--- src/rtl/spi_rd_capture_pkg.sv ---
// Shared types and constants for the SPI read-data capture block.
// Holds the FSM state encoding and the default frame geometry.
package spi_rd_pkg;

    localparam int ADDR_W          = 13;
    localparam int DEF_INSTR_BITS  = 16;
    localparam int DEF_DATA_BITS   = 8;
    localparam int DEF_TIMEOUT_CYC = 64;

    typedef enum logic [1:0] {
        IDLE    = 2'd0,
        INSTR   = 2'd1,
        DATA    = 2'd2,
        WAIT_CS = 2'd3
    } rd_state_t;

    // The bit counter has to hold the larger phase length plus one.
    function automatic int cnt_width(input int a, input int b);
        return $clog2(((a > b) ? a : b) + 1);
    endfunction

endpackage

--- src/rtl/spi_rd_capture_if.sv ---
// Bundle of the snooped SPI bus, the read request and the readback handshake.
// The master side is the generator/consumer, the slave side is spi_rd_capture.
interface spi_rd_capture_if #(
    parameter int DATA_BITS = spi_rd_pkg::DEF_DATA_BITS
);
    logic                          rd_en;
    logic [spi_rd_pkg::ADDR_W-1:0] addr;
    logic                          csb;
    logic                          sclk;
    logic                          sdio_i;
    logic [DATA_BITS-1:0]          rd_data;
    logic [spi_rd_pkg::ADDR_W-1:0] rd_addr;
    logic                          rd_valid;
    logic                          rd_ready;
    logic                          overrun;
    logic                          frame_err;
    logic                          timeout;

    modport master (
        output rd_en, addr, csb, sclk, sdio_i, rd_ready,
        input  rd_data, rd_addr, rd_valid, overrun, frame_err, timeout
    );

    modport slave (
        input  rd_en, addr, csb, sclk, sdio_i, rd_ready,
        output rd_data, rd_addr, rd_valid, overrun, frame_err, timeout
    );

endinterface

--- src/rtl/spi_rd_capture_edge_det.sv ---
// Edge detector for the snooped csb/sclk lines of the 3-wire SPI bus.
// csb_d resets high so a bus that is idle at reset release produces no edge.
module spi_edge_det (
    input  logic clk,
    input  logic rst_n,
    input  logic csb,
    input  logic sclk,
    output logic fall_cs,
    output logic rise_cs,
    output logic rise_sck
);

    logic csb_d;
    logic sclk_d;

    always_ff @(posedge clk) begin
        if (!rst_n) begin
            csb_d  <= 1'b1;
            sclk_d <= 1'b0;
        end else begin
            csb_d  <= csb;
            sclk_d <= sclk;
        end
    end

    // sclk edges only count while the frame is selected.
    assign fall_cs  = ~csb & csb_d;
    assign rise_cs  = csb & ~csb_d;
    assign rise_sck = sclk & ~sclk_d & ~csb;

endmodule

--- src/rtl/spi_rd_capture.sv ---
// Captures the ADC read-data byte following each SPI read instruction and hands
// {addr, data} over valid/ready. Optional watchdog: define SPI_RD_TIMEOUT_EN.
module spi_rd_capture
    import spi_rd_pkg::*;
#(
    parameter int INSTR_BITS  = DEF_INSTR_BITS,
    parameter int DATA_BITS   = DEF_DATA_BITS,
    parameter int TIMEOUT_CYC = DEF_TIMEOUT_CYC
) (
    input logic             clk,
    input logic             rst_n,
    spi_rd_capture_if.slave bus
);

    localparam int CNT_W = cnt_width(INSTR_BITS, DATA_BITS);

    rd_state_t            state;
    rd_state_t            state_nxt;
    logic [CNT_W-1:0]     bit_cnt;
    logic [CNT_W-1:0]     bit_cnt_nxt;
    logic [DATA_BITS-1:0] shift;
    logic [DATA_BITS-1:0] shift_nxt;
    logic [ADDR_W-1:0]    tag;
    logic [DATA_BITS-1:0] rd_data_q;
    logic [ADDR_W-1:0]    rd_addr_q;
    logic                 rd_valid_q;
    logic                 overrun_q;
    logic                 frame_err_q;
    logic                 timeout_q;
    logic                 complete;
    logic                 frame_err_nxt;
    logic                 timeout_nxt;
    logic                 wd_expired;
    logic                 fall_cs;
    logic                 rise_cs;
    logic                 rise_sck;

    spi_edge_det u_edge_det (
        .clk      (clk),
        .rst_n    (rst_n),
        .csb      (bus.csb),
        .sclk     (bus.sclk),
        .fall_cs  (fall_cs),
        .rise_cs  (rise_cs),
        .rise_sck (rise_sck)
    );

`ifdef SPI_RD_TIMEOUT_EN
    localparam int WD_W = $clog2(TIMEOUT_CYC + 1);

    logic [WD_W-1:0] wd;

    // Watchdog runs only while a frame is in flight; expiry forces IDLE.
    always_ff @(posedge clk) begin
        if (!rst_n) begin
            wd <= '0;
        end else if (state == IDLE) begin
            wd <= '0;
        end else begin
            wd <= wd + 1'b1;
        end
    end

    assign wd_expired = (state != IDLE) && (wd == WD_W'(TIMEOUT_CYC - 1));
`else
    logic unused_timeout_cfg;

    assign unused_timeout_cfg = (TIMEOUT_CYC == 0);
    assign wd_expired         = 1'b0;
`endif

    always_ff @(posedge clk) begin
        if (!rst_n) begin
            state <= IDLE;
        end else begin
            state <= state_nxt;
        end
    end

    // Frame sequencing: instruction bits are only counted, data bits are shifted in.
    always_comb begin
        state_nxt     = state;
        bit_cnt_nxt   = bit_cnt;
        shift_nxt     = shift;
        complete      = 1'b0;
        frame_err_nxt = 1'b0;
        timeout_nxt   = 1'b0;
        if (wd_expired) begin
            timeout_nxt = 1'b1;
            state_nxt   = IDLE;
            bit_cnt_nxt = '0;
        end else begin
            case (state)
                IDLE: begin
                    if (fall_cs) begin
                        state_nxt   = INSTR;
                        bit_cnt_nxt = '0;
                    end
                end
                INSTR: begin
                    if (rise_cs) begin
                        frame_err_nxt = 1'b1;
                        state_nxt     = IDLE;
                    end else if (rise_sck) begin
                        if (bit_cnt == CNT_W'(INSTR_BITS - 1)) begin
                            state_nxt   = DATA;
                            bit_cnt_nxt = '0;
                        end else begin
                            bit_cnt_nxt = bit_cnt + 1'b1;
                        end
                    end
                end
                DATA: begin
                    if (rise_cs) begin
                        frame_err_nxt = 1'b1;
                        state_nxt     = IDLE;
                    end else if (rise_sck) begin
                        shift_nxt   = {shift[DATA_BITS-2:0], bus.sdio_i};
                        bit_cnt_nxt = bit_cnt + 1'b1;
                        if (bit_cnt == CNT_W'(DATA_BITS - 1)) begin
                            state_nxt = WAIT_CS;
                        end
                    end
                end
                WAIT_CS: begin
                    if (rise_cs) begin
                        complete  = 1'b1;
                        state_nxt = IDLE;
                    end
                end
                default: begin
                    state_nxt = IDLE;
                end
            endcase
        end
    end

    // Output holding register: a held result is never overwritten, a new one is dropped instead.
    always_ff @(posedge clk) begin
        if (!rst_n) begin
            bit_cnt     <= '0;
            shift       <= '0;
            tag         <= '0;
            rd_data_q   <= '0;
            rd_addr_q   <= '0;
            rd_valid_q  <= 1'b0;
            overrun_q   <= 1'b0;
            frame_err_q <= 1'b0;
            timeout_q   <= 1'b0;
        end else begin
            bit_cnt     <= bit_cnt_nxt;
            shift       <= shift_nxt;
            frame_err_q <= frame_err_nxt;
            timeout_q   <= timeout_nxt;
            overrun_q   <= 1'b0;
            if (bus.rd_en) begin
                tag <= bus.addr;
            end
            if (complete) begin
                if (!rd_valid_q || bus.rd_ready) begin
                    rd_data_q  <= shift;
                    rd_addr_q  <= tag;
                    rd_valid_q <= 1'b1;
                end else begin
                    overrun_q <= 1'b1;
                end
            end else if (rd_valid_q && bus.rd_ready) begin
                rd_valid_q <= 1'b0;
            end
        end
    end

    assign bus.rd_data   = rd_data_q;
    assign bus.rd_addr   = rd_addr_q;
    assign bus.rd_valid  = rd_valid_q;
    assign bus.overrun   = overrun_q;
    assign bus.frame_err = frame_err_q;
    assign bus.timeout   = timeout_q;

endmodule
--- src/flat_wrapper.sv ---
// flat-port wrapper written by rule: the top's interface ports become plain ports
module spi_rd_capture_flat import spi_rd_pkg::*;
#(
    parameter int INSTR_BITS  = DEF_INSTR_BITS,
    parameter int DATA_BITS   = DEF_DATA_BITS,
    parameter int TIMEOUT_CYC = DEF_TIMEOUT_CYC
)
  (clk, rst_n, bus_rd_en, bus_addr, bus_csb, bus_sclk, bus_sdio_i, bus_rd_ready, bus_rd_data, bus_rd_addr, bus_rd_valid, bus_overrun, bus_frame_err, bus_timeout);
  spi_rd_capture_if #(.DATA_BITS(DATA_BITS)) bus_i ();
  input logic clk;
  input logic rst_n;
  input wire logic [$bits(bus_i.rd_en)-1:0] bus_rd_en;
  input wire logic [$bits(bus_i.addr)-1:0] bus_addr;
  input wire logic [$bits(bus_i.csb)-1:0] bus_csb;
  input wire logic [$bits(bus_i.sclk)-1:0] bus_sclk;
  input wire logic [$bits(bus_i.sdio_i)-1:0] bus_sdio_i;
  input wire logic [$bits(bus_i.rd_ready)-1:0] bus_rd_ready;
  output wire logic [$bits(bus_i.rd_data)-1:0] bus_rd_data;
  output wire logic [$bits(bus_i.rd_addr)-1:0] bus_rd_addr;
  output wire logic [$bits(bus_i.rd_valid)-1:0] bus_rd_valid;
  output wire logic [$bits(bus_i.overrun)-1:0] bus_overrun;
  output wire logic [$bits(bus_i.frame_err)-1:0] bus_frame_err;
  output wire logic [$bits(bus_i.timeout)-1:0] bus_timeout;
  assign bus_i.rd_en = bus_rd_en;
  assign bus_i.addr = bus_addr;
  assign bus_i.csb = bus_csb;
  assign bus_i.sclk = bus_sclk;
  assign bus_i.sdio_i = bus_sdio_i;
  assign bus_i.rd_ready = bus_rd_ready;
  assign bus_rd_data = bus_i.rd_data;
  assign bus_rd_addr = bus_i.rd_addr;
  assign bus_rd_valid = bus_i.rd_valid;
  assign bus_overrun = bus_i.overrun;
  assign bus_frame_err = bus_i.frame_err;
  assign bus_timeout = bus_i.timeout;
  spi_rd_capture #(.INSTR_BITS(INSTR_BITS), .DATA_BITS(DATA_BITS), .TIMEOUT_CYC(TIMEOUT_CYC)) u_core (.clk(clk), .rst_n(rst_n), .bus(bus_i));
endmodule
--- config.mk ---
export PLATFORM = asap7
export DESIGN_NAME = spi_rd_capture_flat
export DESIGN_NICKNAME = d
export VERILOG_FILES = /design/src/rtl/spi_rd_capture_pkg.sv /design/src/rtl/spi_rd_capture_if.sv /design/src/rtl/spi_rd_capture_edge_det.sv /design/src/rtl/spi_rd_capture.sv /design/src/flat_wrapper.sv
export SDC_FILE = /design/constraint.sdc
export NUM_CORES = 1
export LEC_CHECK = 0
export BUFFER_PORTS_ARGS = -buffer_cell BUFx2_ASAP7_75t_R
export CAP_MARGIN = 40
export CORE_MARGIN = 1.5
export CORE_UTILIZATION = 61
export CORNER = WC
export CTS_CLUSTER_SIZE = 12
export DETAILED_ROUTE_END_ITERATION = 10
export GPL_TIMING_DRIVEN = 0
export MAX_ROUTING_LAYER = M5
export PLACE_DENSITY = 0.86
export SYNTH_ARGS = -nofsm -noshare
export SYNTH_HDL_FRONTEND = slang
export SYNTH_SLANG_ARGS = --single-unit
--- constraint.sdc ---
# times in ps, capacitances in fF
create_clock -name clk -period 860 [get_ports clk]
set_input_delay 86 -clock clk [delete_from_list [all_inputs] [get_ports clk]]
set_output_delay 86 -clock clk [all_outputs]
set_load 1 [all_outputs]
Word-level counts from Yosys, hierarchy flattened
Index checks and enable logic that the tools add are counted.
{ "classes": {"bitwise": 8, "add_sub_neg": 1, "n_mux": 22, "n_reduce_logical": 14, "eq_ne": 16} }
{ "ops": {"columns": ["operator", "count"], "rows": [
  ["5-bit two-way mux", 6],
  ["2-bit two-way mux", 8],
  ["5-bit case mux with 3 select lines", 1],
  ["3-bit by 1-bit inequality test with 1-bit output, second input constant", 4],
  ["6-bit AND reduction", 2],
  ["2-bit by 1-bit inequality test with 1-bit output, second input constant", 4],
  ["2-bit case mux with 4 select lines", 1],
  ["2-bit AND reduction", 4],
  ["1-bit two-way mux", 6],
  ["2-bit inequality test, second input constant", 3],
  ["5-bit by 1-bit adder with 5-bit output, second input constant", 1],
  ["5-bit by 3-bit == test with 1-bit output, second input constant", 1],
  ["5-bit by 4-bit == test with 1-bit output, second input constant", 1],
  ["1-bit AND", 4],
  ["2-bit == test, second input constant", 2],
  ["1-bit inverter", 4],
  ["3-bit AND reduction", 1],
  ["3-bit nonzero test", 1],
  ["2-bit by 1-bit == test with 1-bit output, second input constant", 1],
  ["2-bit zero test", 1],
  ["2-bit nonzero test", 1],
  ["2-bit OR reduction", 1],
  ["1-bit logical AND", 1],
  ["1-bit zero test", 1],
  ["1-bit logical OR", 1]
]} }
{ "totals": {"out_inout_bits": 25, "reg_bits": 54, "word_cells": 72, "inputBits": 20} }

Longest topological paths before layout
Gate-level depths: netlist of run 1.
{ "logic_depth": {"word_depth": 6, "ltp_mapped": 9, "mapped_depth_nobuf": 5} }

Cells and area by module
Synthesis of run 1 repeated with hierarchy kept, for this count alone.
{ "unflattened": {"cells_unflattened": 318, "area_unflattened_um2": 37.806} }
{ "by_module_without_submodules": {"columns": ["module", "cells_each", "seq_area_each_um2", "instances", "area_each_um2"], "rows": [
  ["spi_rd_capture", 310, 15.163, 1, 36.712],
  ["spi_edge_det", 8, 0.583, 1, 1.094]
]} }

Worst setup path before layout of run 1
No wires, ideal clock.
{ "synth_timing": {"path_type": "input port to flip-flop", "from": "in bus_csb", "to": "reg u_core.shift[5]", "t_required_ps": 832.4, "setup_ps": 27.6, "setup_slack_ps": 481.1, "n_path_buf": 4, "cell_stages": 7, "arrival_ps": 351.3, "path_cell_list": "BUFx3 OR4x1 BUFx2 BUFx3 NAND2x1 OA211x2 BUFx2"} }
{ "synth_via": {"elab_chain_len": 3, "elab_cells_between_ends": 5, "cone_classes": "4 x bitwise; 1 x reduce/logical"} }
{ "synth_lines": {"columns": ["element", "line", "text"], "rows": [
  ["from (decl)", "flat_wrapper.sv:14", "input wire logic [$bits(bus_i.csb)-1:0] bus_csb;"],
  ["1-bit AND or 1-bit inverter (tied branches)", "spi_rd_capture_edge_det.sv:28, spi_rd_capture_edge_det.sv:29", null],
  ["1-bit inverter (no source line) or 1-bit AND (tied branches)", null, null],
  ["3-bit AND reduction (no source line) *", null, null],
  ["to (signal assigned)", "spi_rd_capture.sv:152", "shift <= shift_nxt;"],
  ["to (decl)", "spi_rd_capture.sv:21", "logic [DATA_BITS-1:0] shift;"]
]} }
Every way passes the cells marked *; elsewhere a longest branch is shown, timed or not.
A chain may end at the register's enable or synchronous reset.

Worst setup path in the final report of run 1
{ "layout_timing": {"from": "reg u_core.state[1]", "to": "reg u_core.rd_addr_q[10], in the netlist u_core.bus.rd_addr[10]"} }
{ "layout_via": {"elab_chain_len": 3} }
{ "layout_lines": {"columns": ["element", "line", "text"], "rows": [
  ["from (decl)", "spi_rd_capture.sv:17", "rd_state_t state;"],
  ["from (signal assigned)", "spi_rd_capture.sv:76", "state <= state_nxt;"],
  ["2-bit == test", "spi_rd_capture.sv:93", "case (state)"],
  ["1-bit two-way mux", "spi_rd_capture.sv:93", null],
  ["2-bit AND reduction (no source line)", null, null],
  ["to (signal assigned)", "spi_rd_capture.sv:162", "rd_addr_q <= tag;"],
  ["to (decl)", "spi_rd_capture.sv:25", "logic [ADDR_W-1:0] rd_addr_q;"]
]} }
No other way between the ends.

==> results of run 1 <==
[how the worst max path moves through the flow]
stage | startpoint | to | slack (ps)
floorplan | bus_csb | u_core.shift[5]$_SDFFE_PN0P_ | 481
detailed placement | bus_sclk | u_core.shift[5]$_SDFFE_PN0P_ | 439
global placement | bus_sclk | u_core.shift[5]$_SDFFE_PN0P_ | 448
finish | u_core.state[1]$_SDFFE_PN0P_ | u_core.bus.rd_addr[10]$_SDFFE_PN0P_ | 445
global route | u_core.state[1]$_SDFFE_PN0P_ | u_core.bus.rd_addr[7]$_SDFFE_PN0P_ | 435
CTS | u_core.state[0]$_SDFFE_PN0P_ | u_core.shift[5]$_SDFFE_PN0P_ | 446
[layer usage]
layer	vias up	wire (um)
M1	997	-
M7	-	0
M4	34	30
M2	1247	239
M5	0	35
M6	0	0
M3	96	294
[cells in the final DEF (no fill, tap or decap)]
cell type and instances:
XOR2x2 1, AOI211x1 1, OR4x1 2, TIELOx1 1, BUFx3 4, AND2x2 3
OAI21x1 1, OR3x1 6, XNOR2x2 2, BUFx10 1, BUFx2 79, AND4x1 5
OA21x2 9, INVx6 1, OA211x2 43, INVx1 38, INVx3 2, AND3x1 5
AOI21x1 2, INVx4 1, NOR3x1 1, BUFx6f 22, DFFHQNx1 54, OA31x2 2
BUFx12f 2, NAND2x1 44, AO21x1 2, NOR2x1 6
[cells by family (layout without fill, tap and decap cells)]
group,Yosys count,after routing,synth area share [%]
AO/OA/AOI/OAI,60,60,18.58
XOR/XNOR,3,3,1.264
buffers and inverters,100,150,21.65
flip-flops,54,54,41.38
other,1,1,0.1149
AND/OR/NAND/NOR,72,72,17.01
[worst max-delay path, cell delays in order (launching register included)]
cell	delay, ps
DFFHQNx1	97
BUFx6f	40
INVx4	18
AND4x1	55
OA21x2	39
BUFx6f	31
BUFx3	42
OA211x2	47
BUFx6f	24
[Yosys cell counts]
library cell and instances:
NOR3x1 1, OR3x1 6, OA211x2 43, AOI21x1 2
INVx1 38, OA31x2 2, AND3x1 5, BUFx12f 2
XOR2x2 1, OAI21x1 1, DFFHQNx1 54, TIELOx1 1
AO21x1 2, AOI211x1 1, AND2x2 3, OR4x1 2
BUFx6f 22, BUFx3 4, NOR2x1 6, XNOR2x2 2
OA21x2 9, NAND2x1 44, INVx4 1, AND4x1 5
INVx3 1, BUFx2 32
[state kept, by name, indices dropped and copies added (netlist names)]
signal / cells
u_core.bus.rd_valid: 1
u_core.u_edge_det.sclk_d: 1
u_core.bus.rd_addr: 13
u_core.u_edge_det.csb_d: 1
u_core.shift: 8
u_core.state: 2
u_core.bus.rd_data: 8
u_core.bit_cnt: 5
u_core.bus.frame_err: 1
u_core.tag: 13
u_core.bus.overrun: 1
[power groups by stage]
stage | clock network, W | logic [W] | registers, W
after detailed placement | 0 | 0.00000923 | 0.0000630
after CTS | 0.0000292 | 0.00000925 | 0.0000606
after global routing | 0.0000308 | 0.00000963 | 0.0000608
after floorplan | 0 | 0.00000717 | 0.0000629
after global placement | 0 | 0.00000909 | 0.0000629
final | 0.0000291 | 0.00000924 | 0.0000606
[stage by stage]
stage               std cells  hold WS (ps)
floorplan                 290         95.73
global placement          388         101.4
detailed placement        388         101.9
CTS                       396         18.06
global route              396         13.79
finish                    396         18.60
[cell type report]
class	count	area, um^2	share of cell area, %
tie cells	1	0.04374	0.1005
flip-flops and latches	54	15.75	36.19
well taps	56	1.633	3.753
clock inverters	2	0.1895	0.4357
multi-input cells	135	14.03	32.24
clock buffers	6	0.5686	1.307
inverters	40	1.823	4.189
repair buffers	42	3.062	7.038
plain buffers	60	6.415	14.75
==> flow_summary.ini, run 1 <==
[min_path]
min_to = u_core.u_edge_det.sclk_d$_SDFF_PN0_
holdPathStages = 2
min_from = bus_sclk
min_path_type = input pin to flop

[clocking]
cts_root_buffer = BUFx2
post_cts_resized = 0
clkTransAtPathRegs_ps = 77
htree_levels = 2
clock_path_buffers = 2
clock_latency_ps = 90
postCtsSetupBuffers = 0
cts_hold_buf = 0
cts_tree = done
cts-buffers-inserted = 5
cts_sinks = 54

[routing]
first_pass_iters = 4
vias = 2374
drtIter0Drc = 56
drc = 0
wl_um = 599
wl_per_cell_um = 1.513
drtAntennaViolNets = 0
viasPerCell = 5.995

[floorplan]
core_area_um2 = 59.60
die_y_um = 10.90
dieArea_um2 = 118.8
start_util_pct = 63.85
die_w_um = 10.90
rows = 28
io_pins = 45

[pwr]
internal_power_w = 0.00007394
p_switching_w = 0.00002429
leakagePower_nw = 699.4
ir_drop_mv = 0.6842
clock_power_share_pct = 29.4
pwr-share-comb_pct = 9.3
power_frac_seq_pct = 61.3
power.share.switching_pct = 24.55
power_w = 0.00009893
power.density_nw_per_um2 = 2274

[global_routing]
grt_pass1_vias = 2296
m2_usage_pct = 13.22
overflow = 0
grt_pass1_wl_um = 985
busiest_layer = M2
grt_use_m4_pct = 1.828
grt_max_degree = 18
track_usage_pct = 8.142
use_m3_pct = 12.47

[synthesis]
yosysWarnings = 1
yosysSeqAreaShare_pct = 41.38
synth_cell_types = 26
synthCells = 290
synth_top_area_cell = DFFHQNx1
syn_avg_cell_area_um2 = 0.1312
netlist_area_um2 = 38.05
synth_nets = 310
yosys-top-cells-area = DFFHQNx1 41%, OA211x2 13%, NAND2x1 10%
synth_top_area_share_pct = 41.38
synth-seq-cells = 54

[timing]
fin_ws_ps = 444.6
slew_violations = 0
period_needed_ps = 415.4
setup_violations = 0
hold_violations = 0
fin_tns_setup_ps = 0
period_share_pct = 48.30
worst_clock_skew_ps = 10.10
tightest_slew_ps = 124.0
max-slew-margin-rel_pct = 61.25
timing.fmax_mhz = 2407
rsz0062_at_grt = no

[placed_design]
placed_area_um2 = 42.75
post-place-ws_ps = 439.1
dpl.hpwl_um = 457.1
port_buffers = 42
place.gp.congestion = 0.5166

[worst_setup_path]
r2r_end = u_core.bus.rd_addr[10]$_SDFFE_PN0P_
cp-start-kind = flop
worstPathArrival_ps = 488
r2r_slack_ps = 445
end_kind = flop
reg2reg_from = u_core.state[1]$_SDFFE_PN0P_
cp.required_ps = 933
crit_fanout = 10
crit_type = flop to flop
r2r_cells = 8

[cells_and_area]
antenna_cells = 0
syn_to_final_growth_pct = 14.33
num-nets-final = 359
fillCellCount = 320
design_area_um2 = 43.51
finish.utilization_pct = 72.99
drive_gt1_share_pct = 50.59

[run]
drv_cap = 0

[status]
status = complete, no violations
No activity file was read; power rests on OpenSTA's default activity.
==> run 2: changes to the inputs <==
--- a/config.mk
+++ b/config.mk
@@ -8,13 +8,13 @@
 export BUFFER_PORTS_ARGS = -buffer_cell BUFx2_ASAP7_75t_R
 export CAP_MARGIN = 40
 export CORE_MARGIN = 1.5
-export CORE_UTILIZATION = 61
+export CORE_UTILIZATION = 57
 export CORNER = WC
 export CTS_CLUSTER_SIZE = 12
 export DETAILED_ROUTE_END_ITERATION = 10
 export GPL_TIMING_DRIVEN = 0
 export MAX_ROUTING_LAYER = M5
-export PLACE_DENSITY = 0.86
+export PLACE_DENSITY = 0.81
 export SYNTH_ARGS = -nofsm -noshare
 export SYNTH_HDL_FRONTEND = slang
 export SYNTH_SLANG_ARGS = --single-unit
==> constraint.sdc (replaced) <==
# times in ps, capacitances in fF
create_clock -name clk -period 405 [get_ports clk]
set_input_delay 40.5 -clock clk [delete_from_list [all_inputs] [get_ports clk]]
set_output_delay 40.5 -clock clk [all_outputs]
set_load 1 [all_outputs]
==> run 2 against run 1 <==
Against the previous run:
- total power is 110% higher
- hold slack got worse by 14 ps
- die area increased by 5.1%
- core utilization is 3.8 points lower
- critical endpoint is now u_core.bus.rd_data[5]$_SDFFE_PN0P_
- largest power group unchanged
- highest routed layer unchanged
==> flow_summary.ini, run 2 (synthesis results as in run 1) <==
[min_path]
min_path_type = input pin to flop
holdPathStages = 3

[run]
drv_cap = 0

[timing]
timing.fmax_mhz = 2503
period_share_pct = 98.63
rsz0062_at_grt = no
period_needed_ps = 399.4
fin_tns_setup_ps = 0
fin_ws_ps = 5.556
setup_violations = 0
worst_clock_skew_ps = 9.421
slew_violations = 0
hold_violations = 0
tightest_slew_ps = 123.3
max-slew-margin-rel_pct = 61.48

[clocking]
cts_tree = done
cts_root_buffer = BUFx2
htree_levels = 2
clock_latency_ps = 89
cts-buffers-inserted = 5
clock_path_buffers = 2
clkTransAtPathRegs_ps = 69
cts_sinks = 54

[routing]
wl_per_cell_um = 1.528
dr_wl_m4_um = 37
wl_m2_um = 249
drtIter0Drc = 26
drc = 0
drtAntennaViolNets = 0
vias = 2462
first_pass_iters = 2
viasPerCell = 6.079
dr_wl_m3_um = 301
wl_um = 619

[pwr]
power.density_nw_per_um2 = 4743
ir_drop_mv = 1.448
leakagePower_nw = 712.6

[worst_setup_path]
crit_chain = BUFx6f -> INVx3 -> AND4x1 -> OA21x2 -> BUFx6f -> BUFx12f -> NAND2x1 -> OA211x2 -> BUFx6f
crit_family = buffers and inverters
crit_type = flop to flop
crit_fanout = 10
r2r_cells = 9
slowest_delay_ps = 95
end_kind = flop
critPathBufInv = 5
cpMaxStageDelayCell = DFFHQNx1
worstSetupPathDepth = 9
cp.required_ps = 498
cp-start-kind = flop
worstPathArrival_ps = 492
crit_path_frequent_cell = BUFx6f

[cells_and_area]
fin_cells = 405
drive_gt1_share_pct = 51.59
syn_to_final_growth_pct = 16.05
final_common_cell = BUFx2
antenna_cells = 0
final_cell_mix = 87 x BUFx2, 54 x DFFHQNx1, 44 x NAND2x1, 43 x OA211x2, 38 x INVx1
num-nets-final = 366

[floorplan]
core_area_um2 = 63.85
rows = 29
io_pins = 45
start_util_pct = 59.60
die_y_um = 11.17
dieArea_um2 = 124.8
die_w_um = 11.17

[global_routing]
busiest_layer = M2
grt_pass1_vias = 2316
grt_pass1_wl_um = 988
track_usage_pct = 7.989
overflow = 0
m2_usage_pct = 12.92
use_m3_pct = 12.42
grt_max_degree = 16
grt_use_m4_pct = 1.937

[placed_design]
dpl.hpwl_um = 461.5
dp.cells = 390
place.gp.congestion = 0.5281
post-place-ws_ps = 5.888
port_buffers = 42

[status]
status = complete, no violations
-- run 2: repair_timing --
| item | in CTS | in global routing |
|---|---|---|
| gates resized for setup | 2 | 1 |
| hold buffers | 4 | 0 |
| endpoints found under the setup margin | 14 | 22 |
| setup buffers | 0 | 4 |
| pin swaps | 0 | 1 |
| endpoints found under the hold margin | 5 | 0 |
-- run 2: where the power goes --
group	switching (W)	internal, W
clock	0.0000378	0.0000235
combinational	0.00000881	0.0000103
sequential	0.00000218	0.000126
total	0.0000488	0.000160
-- run 2: layout make-up --
cell class	count	area, um^2
Multi-Input combinational cell	135	14.03
Inverter	40	1.823
Buffer	59	6.415
Fill cell	345	19.68
Tap cell	58	1.691
Clock buffer	8	0.7582
Timing Repair Buffer	50	3.660
Sequential cell	54	15.75
Tie cell	1	0.04374
-- run 2: routing by layer --
layer | vias to the layer above | share of wire, %
M7 | - | 0
M6 | 0 | 0
M5 | 0 | 4.8
M4 | 37 | 6.0
M3 | 112 | 49
M2 | 1302 | 40
M1 | 1011 | -
-- run 2: worst paths after layout --
check                                    from                             endpoint  slack (ps)
max              u_core.state[0]$_SDFFE_PN0P_   u_core.bus.rd_data[5]$_SDFFE_PN0P_           6
min                                  bus_sclk  u_core.u_edge_det.sclk_d$_SDFF_PN0_           5
max reg2reg      u_core.state[0]$_SDFFE_PN0P_   u_core.bus.rd_data[5]$_SDFFE_PN0P_           6
min reg2reg  u_core.bus.rd_valid$_SDFFE_PN0P_        u_core.bus.overrun$_SDFF_PN0_         103
-- run 2: per-stage QoR --
| stage | power (W) | utilization, % | cell area, um^2 | hold slack [ps] |
|---|---|---|---|---|
| final | 0.0002095 | 69.17 | 44.16 | 4.714 |
| after global routing | 0.0002147 | 69.17 | 44.16 | 0.4789 |
| after CTS | 0.0002098 | 68.78 | 43.92 | 3.809 |
| after detailed placement | 0.0001526 | 67.05 | 42.81 | 85.62 |
| after global placement | 0.0001522 | 67.05 | 42.81 | 84.57 |
| after floorplan | 0.0001481 | - | 38.05 | 51.46 |
-- run 2: worst register-to-register path: cells and delay by family (launching register included) --
family / cells / stage delay, ps
AO/OA/AOI/OAI: 2 / 93
AND/OR/NAND/NOR: 2 / 67
buffers and inverters: 5 / 151
flip-flops: 1 / 95
==> run 3: changes to the inputs <==
--- a/config.mk
+++ b/config.mk
@@ -7,14 +7,16 @@
 export LEC_CHECK = 0
 export BUFFER_PORTS_ARGS = -buffer_cell BUFx2_ASAP7_75t_R
 export CAP_MARGIN = 40
+export CELL_PAD_IN_SITES_DETAIL_PLACEMENT = 1
+export CELL_PAD_IN_SITES_GLOBAL_PLACEMENT = 1
 export CORE_MARGIN = 1.5
-export CORE_UTILIZATION = 57
+export CORE_UTILIZATION = 45
 export CORNER = WC
 export CTS_CLUSTER_SIZE = 12
 export DETAILED_ROUTE_END_ITERATION = 10
 export GPL_TIMING_DRIVEN = 0
 export MAX_ROUTING_LAYER = M5
-export PLACE_DENSITY = 0.81
+export PLACE_DENSITY_LB_ADDON = 0.1
 export SYNTH_ARGS = -nofsm -noshare
 export SYNTH_HDL_FRONTEND = slang
 export SYNTH_SLANG_ARGS = --single-unit
==> constraint.sdc (replaced) <==
# times in ps, capacitances in fF
create_clock -name clk -period 410 [get_ports clk]
set_input_delay 41 -clock clk [delete_from_list [all_inputs] [get_ports clk]]
set_output_delay 41 -clock clk [all_outputs]
set_load 1 [all_outputs]
==> run 3 against run 2 <==
Against the previous run:
- worst setup slack improved by 5.7 ps
- sequential cell count unchanged
- die area increased by 19%
- cell count increased by 2.5%
- critical path depth unchanged
- wire length increased by 6.6%
- non-clock buffer count increased by 2
- clock-buffer cell count decreased by 1
- final area increased by 0.50%
- critical endpoint is now u_core.bus.rd_addr[5]$_SDFFE_PN0P_
==> flow_summary.ini, run 3 (synthesis results as in run 1) <==
[run]
drv_cap = 0

[cells_and_area]
antenna_cells = 0
final_common_cell = BUFx2
syn_to_final_growth_pct = 16.63
drive_gt1_share_pct = 51.86
final_cell_mix = 91 x BUFx2, 54 x DFFHQNx1, 44 x NAND2x1, 43 x OA211x2, 38 x INVx1
finish.utilization_pct = 54.26
num-nets-final = 368

[floorplan]
start_util_pct = 46.52
io_pins = 45
die_w_um = 12.20
rows = 33
dieArea_um2 = 148.7
die_y_um = 12.20
core_area_um2 = 81.79

[worst_setup_path]
crit_fanout = 10
crit_type = flop to flop
cp-start-kind = flop
cp.required_ps = 499
end_kind = flop
worstPathArrival_ps = 488

[timing]
period_needed_ps = 398.7
worst_clock_skew_ps = 9.986
slew_violations = 0
period_share_pct = 97.24
tightest_slew_ps = 117.9
fin_ws_ps = 11.30
hold_violations = 0
fin_tns_setup_ps = 0
rsz0062_at_grt = no
hold_slack_ps = 9.630
max-slew-margin-rel_pct = 63.17
setup_violations = 0
timing.fmax_mhz = 2508

[routing]
vias = 2412
first_pass_iters = 3
drc = 0
drtAntennaViolNets = 0
drtIter0Drc = 45
wl_um = 660
viasPerCell = 5.812
wl_per_cell_um = 1.590

[min_path]
min_path_type = input pin to flop

[clocking]
clkTransAtPathRegs_ps = 69
cts_root_buffer = BUFx2
cts_tree = done
clock_path_buffers = 2
clock_latency_ps = 86
cts-buffers-inserted = 5
cts_sinks = 54
htree_levels = 2

[placed_design]
post-place-ws_ps = 11.89
port_buffers = 42
dpl.hpwl_um = 499.8
place.gp.congestion = 0.5285

[pwr]
power_w = 0.0001980
power.density_nw_per_um2 = 4462
leakagePower_nw = 712.5
ir_drop_mv = 1.557

[global_routing]
grt_pass1_wl_mm = 1.094
grt_max_degree = 16
track_usage_pct = 7.293
overflow = 0
grt_pass1_vias = 2418

[status]
status = complete, no violations
==> run 3: changes by cell type in the layout (fill, tap and decap cells not counted) <==
cell    delta
BUFx3      -1
INVx3      +1
BUFx2      +4
BUFx4f     -2
BUFx6f     +1
BUFx10     -1
==> run 3: worst paths after layout <==
check	from	to	slack [ps]	depth (start not counted)
max	u_core.state[1]$_SDFFE_PN0P_	u_core.bus.rd_addr[5]$_SDFFE_PN0P_	11	9
min reg2reg	u_core.u_edge_det.csb_d$_SDFF_PN1_	u_core.bus.frame_err$_SDFF_PN0_	101	1
min	bus_sclk	u_core.u_edge_det.sclk_d$_SDFF_PN0_	10	3
max reg2reg	u_core.state[1]$_SDFFE_PN0P_	u_core.bus.rd_addr[5]$_SDFFE_PN0P_	11	9
==> run 3: repair_timing <==
action                                 in CTS  in global routing
endpoints found under the hold margin       5                  0
pin swaps                                   0                  1
hold buffers                                4                  0
setup endpoints to repair                   7                 22
cloned                                      0                  0
resized for setup                           2                  2
setup buffers                               0                  6
==> run 3: where the power goes <==
group | leakage [nW] | internal, W | total, W | switching, W
logic | 564 | 0.0000104 | 0.0000197 | 0.00000873
clock network | 7.66 | 0.0000145 | 0.0000514 | 0.0000370
registers | 141 | 0.000125 | 0.000127 | 0.00000212
==> run 3: critical path, cell delays in order (launching register included) <==
cell	delay (ps)
DFFHQNx1	94
BUFx6f	36
INVx4	16
AND4x1	56
OA21x2	39
BUFx6f	33
BUFx12f	32
NAND2x1	13
OA211x2	55
BUFx6f	27
==> run 3: final cells by class <==
cell class	instances	area [um^2]
Clock buffer	7	0.5103
Timing Repair Buffer	52	3.791
Fill cell	582	37.41
Buffer	59	6.444
Clock inverter	1	0.07290
Sequential cell	54	15.75
Inverter	40	1.823
Multi-Input combinational cell	135	14.03
Tap cell	66	1.925
Tie cell	1	0.04374
==> run 3: metrics by stage <==
step           cells  instance area [um^2]
3_3_place_gp     398                 43.04
5_1_grt          415                 44.38
3_5_place_dp     398                 43.04
4_1_cts          410                 43.97
6_report         415                 44.38
2_1_floorplan    290                 38.05
==> run 3: per-layer routing <==
| layer | vias to the layer above | wire, um | share of wire (%) | GRT usage [%] |
|---|---|---|---|---|
| M7 | - | 0 | 0 | - |
| M2 | 1292 | 291 | 44 | 12.37 |
| M5 | 0 | 30 | 4.5 | 1.917 |
| M4 | 24 | 34 | 5.2 | 1.702 |
| M1 | 1015 | - | - | - |
| M3 | 81 | 304 | 46 | 11.26 |
| M6 | 0 | 0 | 0 | - |
